### config.mk
export PLATFORM = ihp-sg13g2
export DESIGN_NAME = regfile_write_arbiter
export DESIGN_NICKNAME = d
export VERILOG_FILES = /design/src/rtl/regfile_pkg.sv /design/src/rtl/regfile_write_arbiter_rr_arb2.sv /design/src/rtl/regfile_write_arbiter.sv
export SDC_FILE = /design/constraint.sdc
export NUM_CORES = 1
export LEC_CHECK = 0
export ABC_AREA = 1
export ABC_CLOCK_PERIOD_IN_PS = 1950
export BUFFER_PORTS_ARGS = -buffer_cell sg13g2_buf_2
export CAP_MARGIN = 20
export CORE_ASPECT_RATIO = 0.8
export CORE_MARGIN = 20
export CORE_UTILIZATION = 25
export CTS_CLUSTER_DIAMETER = 80
export DETAILED_ROUTE_END_ITERATION = 8
export PLACE_DENSITY = 0.53
export SLEW_MARGIN = 20
export SYNTH_ARGS = -nofsm -noshare
export SYNTH_HDL_FRONTEND = slang
export SYNTH_HIERARCHICAL = 1
export SYNTH_SLANG_ARGS = --single-unit
### constraint.sdc
create_clock -name clk -period 1.95 [get_ports clk]
set_input_delay 0.195 -clock clk [delete_from_list [all_inputs] [get_ports clk]]
set_output_delay 0.195 -clock clk [all_outputs]
set_load 0.1 [all_outputs]
### src/rtl/regfile_pkg.sv
// ============================================================================
// regfile_pkg : shared register-file widths, constants and arbiter state type
// Rev 1.0
// ============================================================================
`default_nettype none

package regfile_pkg;

  localparam int REG_ADDR_W = 5;
  localparam int REG_DATA_W = 32;
  localparam int NUM_REGS   = 32;
  localparam int ZERO_REG   = 0;

  typedef enum logic [0:0] {
    ST_CLEAR = 1'b0,
    ST_RUN   = 1'b1
  } arb_state_t;

endpackage

`default_nettype wire

### src/rtl/regfile_write_arbiter_rr_arb2.sv
// ============================================================================
// rr_arb2 : stateless two-way round-robin grant (index 0 = A, 1 = B)
// Rev 1.0
// ============================================================================
`default_nettype none

module rr_arb2 (
  input  logic [1:0] req,
  input  logic       last,
  output logic [1:0] gnt
);

  // On contention the requester that was not granted last wins.
  always_comb begin
    gnt    = 2'b00;
    gnt[0] = req[0] & (~req[1] | last);
    gnt[1] = req[1] & (~req[0] | ~last);
  end

endmodule

`default_nettype wire

### src/rtl/regfile_write_arbiter.sv
// ============================================================================
// regfile_write_arbiter : shares the register-file write port between two
// requesters with round-robin fairness and a post-reset clear of x1..x31.
// Rev 1.0
// ============================================================================
`default_nettype none

module regfile_write_arbiter
  import regfile_pkg::*;
#(
  parameter int INIT_CLEAR = 1,
  parameter int ADDR_W     = REG_ADDR_W,
  parameter int DATA_W     = REG_DATA_W
) (
  input  logic              clk,
  input  logic              reset,
  input  logic              a_valid,
  output logic              a_ready,
  input  logic [ADDR_W-1:0] a_addr,
  input  logic [DATA_W-1:0] a_data,
  input  logic              b_valid,
  output logic              b_ready,
  input  logic [ADDR_W-1:0] b_addr,
  input  logic [DATA_W-1:0] b_data,
  output logic              WE3,
  output logic [ADDR_W-1:0] WA3,
  output logic [DATA_W-1:0] WD3,
  output logic              clear_done,
  output logic              last_grant
);

  localparam logic [ADDR_W-1:0] LAST_IDX  = ADDR_W'(NUM_REGS - 1);
  localparam logic [ADDR_W-1:0] ZERO_ADDR = ADDR_W'(ZERO_REG);

  arb_state_t        state_q, state_d;
  logic [ADDR_W-1:0] clr_idx_q, clr_idx_d;
  logic              last_grant_q, last_grant_d;
  logic              we_q, we_d;
  logic [ADDR_W-1:0] wa_q, wa_d;
  logic [DATA_W-1:0] wd_q, wd_d;

  logic              run;
  logic [1:0]        req;
  logic [1:0]        gnt;

  assign run = (state_q == ST_RUN);
  assign req = {b_valid, a_valid} & {2{run}};

  rr_arb2 u_rr_arb2 (
    .req  (req),
    .last (last_grant_q),
    .gnt  (gnt)
  );

  always_comb begin
    state_d      = state_q;
    clr_idx_d    = clr_idx_q;
    last_grant_d = last_grant_q;
    we_d         = 1'b0;
    wa_d         = wa_q;
    wd_d         = wd_q;

    if (state_q == ST_CLEAR) begin
      we_d      = 1'b1;
      wa_d      = clr_idx_q;
      wd_d      = '0;
      clr_idx_d = clr_idx_q + ADDR_W'(1);
      if (clr_idx_q == LAST_IDX) begin
        state_d = ST_RUN;
      end
    end else if (gnt[0]) begin
      // Writes to x0 still complete the handshake but never reach the port.
      last_grant_d = 1'b0;
      if (a_addr != ZERO_ADDR) begin
        we_d = 1'b1;
        wa_d = a_addr;
        wd_d = a_data;
      end
    end else if (gnt[1]) begin
      last_grant_d = 1'b1;
      if (b_addr != ZERO_ADDR) begin
        we_d = 1'b1;
        wa_d = b_addr;
        wd_d = b_data;
      end
    end
  end

  always_ff @(posedge clk) begin
    if (reset) begin
      state_q      <= (INIT_CLEAR != 0) ? ST_CLEAR : ST_RUN;
      clr_idx_q    <= ADDR_W'(1);
      last_grant_q <= 1'b1;
      we_q         <= 1'b0;
      wa_q         <= '0;
      wd_q         <= '0;
    end else begin
      state_q      <= state_d;
      clr_idx_q    <= clr_idx_d;
      last_grant_q <= last_grant_d;
      we_q         <= we_d;
      wa_q         <= wa_d;
      wd_q         <= wd_d;
    end
  end

  assign a_ready    = gnt[0];
  assign b_ready    = gnt[1];
  assign WE3        = we_q;
  assign WA3        = wa_q;
  assign WD3        = wd_q;
  assign clear_done = run;
  assign last_grant = last_grant_q;

endmodule

`default_nettype wire

# == Yosys cells after proc, flatten, opt, wreduce, memory -nomap -nowiden ==
# Index checks and enable logic that the tools add are counted.
# totals
inputBits,78
out_inout_bits,42
wordCells,47
reg_bits,45
# classes
n_reduce_logical,8
bitwise_logic,9
n_mux,18
n_eq_ne,5
n_addsub,1
# ops
op,n
$mux 32,4
$mux 5,5
$reduce_bool 5->1,2
$mux 1,9
$ne 3x2->1 const B,2
$reduce_and 3->1,2
$add 5x1->5 const B,1
$eq 5x5->1 const B,1
$not 1->1,4
$reduce_bool 2->1,2
$ne 3x3->1 const B,1
$and 1x1->1,2
$and 2x2->2,1
$ne 2x1->1 const B,1
$or 1x1->1,2
$reduce_and 2->1,1
$reduce_or 2->1,1

# == Logic depth before layout (Yosys ltp) ==
# Gate-level depths: netlist of run 1.
# logic_depth
ltp_word,7
ltp_mapped,16
depth_no_buf,13

# == Cells and area by module ==
# Netlist of run 1, hierarchy kept.
# modules_own_cells
mod,seq_area_each_um2,area_per_inst_um2,cells_per_inst,instances
regfile_write_arbiter,2204.5,4641.2,312,1
rr_arb2,0.0,45.4,5,1

# == Worst setup path before layout of run 1 ==
# OpenSTA, ideal clock, no wires.
# synth_timing
kind,reg-to-reg
start,"reg state_q, in the netlist clear_done"
end,"reg wd_q[10], in the netlist WD3[10]"
synth_period_minus_slack_ps,2395
required_ps,1825
setup_time_ps,125
path_stages_with_launch,14
slack_ps,-445
arrival_time_ps,2271
path_buffers,4
path_cell_list,dfrbpq_1 > buf_8 > buf_1 > nand2_1 > inv_1 > inv_4 > a21oi_1 > nand2b_1 > nand3_1 > buf_8 > buf_8 > nor2_1 > a21oi_1 > nor2_1
# synth_between
elab_cells_between_ends,14
classes_between,eq/ne: 1; mux: 1; bitwise: 8; reduce/logical: 4
# synth_rtl
element,line_no,text
"start, declared",regfile_write_arbiter.sv:35,"arb_state_t state_q, state_d;"
"start signal, assigned",regfile_write_arbiter.sv:91,state_q <= (INIT_CLEAR != 0) ? ST_CLEAR : ST_RUN;
"start signal, assigned",regfile_write_arbiter.sv:98,state_q <= state_d;
$and 2x2->2,regfile_write_arbiter.sv:47,"assign req = {b_valid, a_valid} & {2{run}};"
net req[1],regfile_write_arbiter.sv:43,logic [1:0] req;
$and 1x1->1,regfile_write_arbiter_rr_arb2.sv:17,gnt[1] = req[1] & (~req[0] | ~last);
net b_ready,regfile_write_arbiter.sv:22,"output logic b_ready,"
$reduce_bool 2->1 (no line),n/a,
$reduce_and 3->1 (no line),n/a,
"end signal, assigned",regfile_write_arbiter.sv:103,wd_q <= wd_d;
"end, declared",regfile_write_arbiter.sv:40,"logic [DATA_W-1:0] wd_q, wd_d;"
# The timed path passes the listed nets, and every way through them passes these cells.
# A chain may end at the register's enable or synchronous reset.

# == Final worst setup path of run 1 ==
# layout_timing
start,"reg state_q, in the netlist clear_done"
end,"reg wd_q[29], in the netlist WD3[29]"
# layout_between
elab_chain_len,6
elab_cells_between_ends,14
classes_between,eq/ne: 1; mux: 1; bitwise: 8; reduce/logical: 4
# layout_rtl
element,line_no
$and 2x2->2 (*),regfile_write_arbiter.sv:47
net req[0],regfile_write_arbiter.sv:43
$not 1->1,regfile_write_arbiter_rr_arb2.sv:17
$or 1x1->1,regfile_write_arbiter_rr_arb2.sv:17
$and 1x1->1,regfile_write_arbiter_rr_arb2.sv:17
$reduce_bool 2->1 (no line),n/a
$reduce_and 3->1 (no line),n/a
# Mark *: on every way through the listed nets, which the timed path passes. The rest lies on a longest branch.

==> metrics, run 1 <==
outcome completed; first-pass GRT wire length between 15000 and 20000 um; Clock Sinks 45; initial antenna violation count 0; Mapped Area 4690 um^2; sequential area share after synthesis between 40% and 50%; Antenna diodes 0; Netlist cell types 25; DR WL/cell between 20 and 25 um; largest net degree at the start of global routing 9; Worst-Skew Late Latency roughly 170 ps; switch share around 16%; Worst Setup SP clear_done; antenna viol nets, final 0; vias per cell 4.72; P_leak between 700 and 800 nW; Crit path largest cell delay approximately 210 ps; Worst Tran Pin Value 234 ps; Slowest cell on crit path dfrbpq_2; Initial DRC Count 92; row cnt 31; Req. time, crit path ~2000 ps; # hold bufs at CTS 0; Cell Pwr Density about 320 nW/um^2; switching power 0.324 mW; Area Growth Syn to Fin 33.6%; global route overflow 0; worst-path cell chain nand2_1, inv_1, nand2_1, nand2_2, inv_8, nor2_2, nand3_1, nand3_1, buf_8, buf_2, buf_1, nor2_1, a21oi_1, nor2_1; setup TNS 0 ps; Pint between 1.5 and 2 mW; Initial Util 26.2%; Buffers on Ports between 100 and 150; Synth Area per Inst roughly 15 um^2; Die Area ~31000 um^2; #FFs+latches synth 45; maximum vdd drop roughly 2.2 mV; Max-Cap Viols 0; Worst Skew approximately 2.3 ps; core box area 17900 um^2; Final Non-Filler Cells roughly 500; Startpoint Class register; Max H-tree Level 3; most frequent cells in the layout buf_2 (122), a21oi_1 (71), nor2_1 (62); Buf/Inv on CP 5; placed cell count 491; max-fanout violation count 0; buffer depth of the longest clock path 2; CTS clk-pin slew, worst paths around 30 ps; final setup violation count 0; Layout Nets 580; clock root buffer buf_8; final hold violation count 0; CP top delay family simple AND/OR/NAND/NOR gates; TritonRoute pass-1 iters 4; share of cells above drive strength 1 30.0%; drt drc 0; post-CTS setup buffers 0; Worst Path Arrival 1550 ps; vias in the first global route 2602; WS Path Type reg -> reg; CTS tree done; Via Count ~2400; Post-Route WL about 11000 um; Worst Hold Class in -> reg; Top-Level Pins 120; Sequential Power Share a little over three fifths; Max Transition Viols Final 0; commonest non-fill, non-tap cell in the layout buf_2; Worst setup EP type register; fin crit share ~77%; total power about 2.0 mW; Final min period 1500 ps; die height roughly 160 um; worst-path maximum fanout 8; placer congestion estimate ~0.57; Die W 193 um; RSZ-0062 raised after global routing no; Clock power frac 30.8%; cts repair resizes 0; Final HPWL DP slightly below 10000 um; Cells after Synth between 300 and 400; Total GRT Usage around 4.8%; Fmax roughly 670 MHz; Logic pwr share 6.6%; Slew HR 90.7%; R2R Path Start clear_done; num tapcells 0; hold_sp reset; CTS buffer count 9; Ys Warns 4
==> synthesized netlist by cell type <==
cell type,n,area [um^2]
nor2_2,12,131
dfrbpq_1,45,2200
nand3b_1,3,38.1
nand3_1,9,81.6
o21ai_1,3,27.2
a22oi_1,2,21.7
a221oi_1,1,14.5
nor3_1,3,27.2
tiehi,1,7.26
nor2_1,62,450
nand2_1,24,174
buf_1,4,29.0
and2_1,2,18.1
inv_4,1,10.9
and3_1,1,12.7
nor2b_1,38,345
inv_1,12,65.3
nand2b_1,1,9.07
nand2_2,2,21.8
buf_8,11,259
buf_2,5,45.4
a21oi_1,72,653
inv_8,1,18.1
buf_4,1,14.5
inv_2,1,7.26
==> power by group through the flow <==
| stage | clock network [mW] | logic, mW | registers [mW] |
|---|---|---|---|
| global placement | 0 | 0.131 | 1.27 |
| CTS | 0.646 | 0.134 | 1.26 |
| floorplan | 0 | 0.0496 | 1.29 |
| finish | 0.621 | 0.134 | 1.26 |
| global route | 0.675 | 0.148 | 1.26 |
| detailed placement | 0 | 0.133 | 1.27 |
==> final timing paths <==
kind	to	slack, ps	cells past startpoint
setup reg to reg	WD3[29]	450	14
setup / recovery	WD3[29]	450	14
hold reg to reg	WD3[16]	300	2
hold / removal	WE3	170	2
==> logic make-up after synthesis <==
logic type / synth area share, %
and+or+nand+nor: 27.9
AOI/OAI and AO/OA: 15.3
DFF: 47.0
buffers and inverters: 9.60
other: 0.155
==> layer usage <==
| layer | track usage (%) | vias to the layer above | routed length [um] |
|---|---|---|---|
| Metal1 | - | 1397 | - |
| Metal4 | 0 | 0 | 20 |
| Metal5 | 0 | - | 0 |
| Metal2 | 10.0 | 988 | 5480 |
| Metal3 | 9.34 | 10 | 5990 |
==> stage by stage <==
step                      util, %  hold slack, ps  cell area (um^2)  worst slack, ps
after floorplan                 -             248              5020             85.1
after global placement       33.6             292              6000              415
after detailed placement     33.6             296              6000              392
after CTS                    35.0             156              6260              422
after global routing         35.0             166              6260              286
final                        35.0             168              6260              447
==> registers in the layout, indices dropped and copies added (netlist names) <==
signal / flops
last_grant: 1
WE3: 1
WD3: 32
clr_idx_q: 5
WA3: 5
clear_done: 1
==> cell type report <==
| class | count | area (um^2) |
|---|---|---|
| fillers | 1194 | 11600 |
| tie cells | 45 | 327 |
| multi-input cells | 235 | 2030 |
| clock buffers | 13 | 241 |
| repair buffers | 151 | 1330 |
| inverters | 15 | 102 |
| clock inverters | 3 | 16.3 |
| flip-flops and latches | 45 | 2210 |
Power figures use the tool's default switching activity.
==> inputs of run 2 (changes only) <==
- ABC_CLOCK_PERIOD_IN_PS: 1950 -> 1450
- clock period: 1.95 -> 1.45 ns (I/O delays scaled with it)
==> run 2 against run 1 <==
Compared with the run above: first-iteration DRC count shrank 8.7%; sequential share of layout area shrank 0.54 points; die area is the same; worst hold slack lost 39 ps; sequential cell count is the same; critical path depth shrank 2; final area grew 1.6%; utilization grew 0.55 points; wire length grew 0.48%; combinational power grew 34%.
==> metrics, run 2 (synthesized netlist as in run 1, its figures left out) <==
Worst-Skew Late Latency ~170 ps; TritonRoute pass-1 iters 4; Cell Pwr Density 426 nW/um^2; Clock power frac 30.8%; Antenna diodes 0; outcome completed; DR WL/cell 22.8 um; Worst Skew roughly 4.3 ps; Clock Sinks 45; Max H-tree Level 3; num tapcells 0; Fmax approximately 770 MHz; row cnt 31; Worst Path Arrival around 1400 ps; Top-Level Pins 120; maximum vdd drop between 4 and 5 mV; P_leak 744 nW; setup TNS 0 ps; Via Count about 2400; Req. time, crit path around 1500 ps; wire length on Metal3 roughly 5800 um; Max Transition Viols Final 0; vias per cell 4.82; core box area approximately 18000 um^2; area occupied by multi-input gates ~2000 um^2; CP dominant cell by count nand2_1; largest net degree at the start of global routing 9; fin crit share between 80% and 90%; max reg flops 32; share of cells above drive strength 1 between 30% and 40%; register area 2210 um^2; final instance area about 6400 um^2; Final min period approximately 1300 ps; Startpoint Class register; drt drc 0; die height roughly 160 um; worst-path maximum fanout 8; most frequent cells in the layout buf_2 (127), a21oi_1 (71), nor2_1 (62); final setup violation count 0; Worst setup EP type register; Sequential Power Share between 60% and 70%; antenna viol nets, final 0; Initial DRC Count 84; buffer depth of the longest clock path 2; Area Growth Syn to Fin 35.7%; CTS clk-pin slew, worst paths roughly 30 ps; Setup WS post-layout around 150 ps; # hold bufs at CTS 0; RSZ-0062 raised after global routing no; worst-path cell chain nand2_1, inv_2, nand2_1, nand2_2, buf_2, nand2_1, inv_1, a22oi_1, and2_1, nand2_1, nand2_1, nor2b_1; Max-Cap Viols 0; Final HPWL DP 9700 um; Slew HR between 90% and 100%; FILL cells between 1000 and 1500; Slowest cell on crit path dfrbpq_2; clock root buffer buf_8; WS Path Type reg -> reg; switching power between 0.4 and 0.5 mW; total power between 2 and 3 mW; placer congestion estimate 0.553; pre-CTS setup slack -1.10 ps; Metal4 wire len around 51 um; initial antenna violation count 0; Buffers on Ports roughly 120; Die W approximately 190 um; commonest non-fill, non-tap cell in the layout buf_2; Logic pwr share under 10%; CTS tree done; Post-Route WL roughly 12000 um; Layout Nets 580; CTS buffer count 9; first-pass GRT wire length about 17000 um; Hold WS 129 ps; Initial Util between 20% and 30%; global route overflow 0; Die Area 31400 um^2; Crit path largest cell delay between 200 and 250 ps; Total GRT Usage 4.96%; max-fanout violation count 0; final hold violation count 0; Pint approximately 2.3 mW; Worst Tran Pin Value 227 ps; Worst Hold Class in -> reg; switch share roughly 16%; cell area after placement between 6000 and 7000 um^2; DRT Metal2 WL about 5700 um; vias in the first global route approximately 2700
## run 2: repair_timing
| action | 4_1_cts | 5_1_grt |
|---|---|---|
| setup buffers | 0 | 1 |
| gates resized for setup | 1 | 12 |
| pin swaps | 0 | 2 |
| endpoints found under the hold margin | 0 | 0 |
| endpoints found under the setup margin | 1 | 13 |
## run 2: area by class of cell
| type | instances | share of cell area, % |
|---|---|---|
| flip-flops and latches | 45 | 34.7 |
| multi-input cells | 235 | 32.0 |
| repair buffers | 151 | 22.4 |
| tie cells | 45 | 5.14 |
| clock buffers | 13 | 3.80 |
| inverters | 15 | 1.66 |
| clock inverters | 3 | 0.257 |
## run 2: metal layers
| layer | vias up | global-route usage, % | part of all wire [%] |
|---|---|---|---|
| Metal1 | 1398 | - | - |
| Metal2 | 1029 | 10.7 | 49 |
| Metal3 | 17 | 9.27 | 50 |
| Metal4 | 0 | 0 | 0.44 |
| Metal5 | - | 0 | 0 |
## run 2: power by group through the flow
stage	sequential, mW	combinational (mW)	clock [mW]
after floorplan	1.74	0.0669	0
after global placement	1.71	0.177	0
after CTS	1.70	0.180	0.868
after global routing	1.70	0.200	0.916
final	1.70	0.180	0.834
after detailed placement	1.71	0.179	0
## run 2: final timing paths
kind / startpoint / to / slack, ps / cells past startpoint
min: reset / WE3 / 130 / 2
max: clear_done / WA3[1] / 150 / 12
min reg2reg: WD3[31] / WD3[31] / 300 / 2
max reg2reg: clear_done / WA3[1] / 150 / 12
## run 2: through the flow
stage               util [%]  std cells
global placement        33.8        490
detailed placement      33.8        490
finish                  35.5        507
CTS                     35.3        506
global route            35.5        507
floorplan                  -        361
## run 2: critical path: cells and delay by family (launching register included)
| family | cells | cell delay [ps] |
|---|---|---|
| and+or+nand+nor | 8 | 610 |
| DFF | 1 | 220 |
| AOI/OAI and AO/OA | 1 | 70 |
| buffers and inverters | 3 | 300 |
==> inputs of run 3 (changes only) <==
- ABC_CLOCK_PERIOD_IN_PS: 1450 -> 1400
- clock period: 1.45 -> 1.4 ns (I/O delays scaled with it)
==> run 3 against run 2 <==
Compared with the run above: non-clock buffer count up 5; worst setup slack worse by 33 ps; count of clock-buffer cells in the layout unchanged; wire length up 1.5%; first-iteration DRC count fell by 7.1%; critical path type unchanged; critical endpoint is now WD3[23]; highest routed layer unchanged.
==> metrics, run 3 (synthesized netlist as in run 1, its figures left out) <==
outcome completed; maximum vdd drop 5.45 mV; Total GRT Usage 5.00%; clock root buffer buf_8; Hold WS ~120 ps; Worst Hold Class in -> reg; Top-Level Pins 120; Layout Nets between 500 and 600; antenna viol nets, final 0; Worst setup EP type register; final setup violation count 0; Worst Path Arrival between 1000 and 1500 ps; Worst Tran Pin Value between 200 and 250 ps; core box area between 15000 and 20000 um^2; # hold bufs at CTS 0; Pint roughly 2.4 mW; Final Non-Filler Cells roughly 500; Fmax around 780 MHz; Post-Route WL ~12000 um; final hold violation count 0; Area Growth Syn to Fin 37.1%; first-pass GRT wire length 17300 um; vias in the first global route about 2600; Initial DRC Count 78; switch share 16.2%; setup slack, reg-to-reg ~120 ps; num tapcells 0; share of cells above drive strength 1 32.6%; Worst Skew around 5.6 ps; WS Path Type reg -> reg; Via Count about 2400; Startpoint Class register; Antenna diodes 0; max-fanout violation count 0; Max-Cap Viols 0; fin crit share roughly nine tenths; Sequential Power Share between 60 and 70%; largest net degree at the start of global routing 9; placed cell count ~500; CTS clk-pin slew, worst paths 30 ps; global route overflow 0; Req. time, crit path 1450 ps; vias per cell 4.72; die height 162 um; drt drc 0; DRT Metal2 WL ~6000 um; TritonRoute pass-1 iters 4; commonest non-fill, non-tap cell in the layout buf_2; worst-path maximum fanout 8; max reg flops 32; P_leak about 740 nW; CTS buffer count 9; hold_sp reset; Die Area between 30000 and 40000 um^2; buffer depth of the longest clock path 2; Buffers on Ports 119; Max Transition Viols Final 0; wire length on Metal3 between 5000 and 6000 um; Initial Util 26.2%; Final HPWL DP between 9000 and 10000 um; Logic pwr share 6.6%; Worst-Skew Late Latency between 150 and 200 ps; Clock power frac between 30 and 40%; Max H-tree Level 3; Worst Setup SP clear_done; switching power about 0.46 mW; CTS tree done; R2R Path Start clear_done; FILL cells 1223; most frequent cells in the layout buf_2 (126), a21oi_1 (71), nor2_1 (62); DR WL/cell 22.9 um; placer congestion estimate 0.552; Cell Pwr Density 438 nW/um^2; Slew HR a little over 90%; setup TNS 0 ps; initial antenna violation count 0; Die W approximately 190 um; row cnt 31; Metal4 wire len 26 um; Clock Sinks 45; Final min period between 1000 and 1500 ps
==> run 3: through the flow <==
stage | instance area (um^2) | total power [mW] | utilization, % | setup WS [ps]
floorplan | 5080 | 1.87 | - | -331
global placement | 6090 | 1.96 | 34.0 | 40.8
detailed placement | 6090 | 1.96 | 34.0 | -29.8
CTS | 6350 | 2.85 | 35.5 | 14.0
global route | 6430 | 2.92 | 35.9 | -7.18
finish | 6430 | 2.81 | 35.9 | 116
==> run 3: power groups by stage <==
stage | registers [mW] | clock network [mW] | logic (mW)
6_report | 1.76 | 0.870 | 0.186
5_1_grt | 1.76 | 0.954 | 0.205
4_1_cts | 1.76 | 0.905 | 0.185
3_5_place_dp | 1.77 | 0 | 0.184
3_3_place_gp | 1.77 | 0 | 0.183
2_1_floorplan | 1.80 | 0 | 0.0693
==> run 3: routing by layer <==
metal   track usage (%)  part of all wire (%)  up-vias
Metal2             11.3                    52      999
Metal5                0                     0        -
Metal1                -                     -     1410
Metal4                0                  0.22        0
Metal3             8.88                    48        8
==> run 3: worst paths after layout <==
kind / endpoint / cells after the start
setup / recovery: WD3[23] / 14
hold / removal: WE3 / 2
setup reg to reg: WD3[23] / 14
hold reg to reg: WD3[13] / 2
==> run 3: cell type report <==
| class | instances | area (um^2) | area share (%) |
|---|---|---|---|
| flip-flops and latches | 45 | 2210 | 34.3 |
| inverters | 15 | 105 | 1.64 |
| clock buffers | 13 | 241 | 3.75 |
| repair buffers | 156 | 1490 | 23.2 |
| tie cells | 45 | 327 | 5.08 |
| clock inverters | 3 | 16.3 | 0.254 |
| multi-input cells | 235 | 2040 | 31.7 |
==> run 3: critical path, cell delays in order, from the launching register on <==
cell	delay [ps]
dfrbpq_2	200
nand2_1	60
inv_2	50
nand2_1	70
nand2_2	100
inv_8	40
nor2_2	50
nand3_1	80
nand3_1	50
buf_4	100
buf_8	80
buf_2	120
nor2_1	50
a21oi_1	70
nor2_1	40
==> run 3: what timing repair did <==
item                                    CTS  global route
resized for setup                         1            12
endpoints found under the setup margin    5            35
pin swaps                                 0             2
setup buffers                             0             2
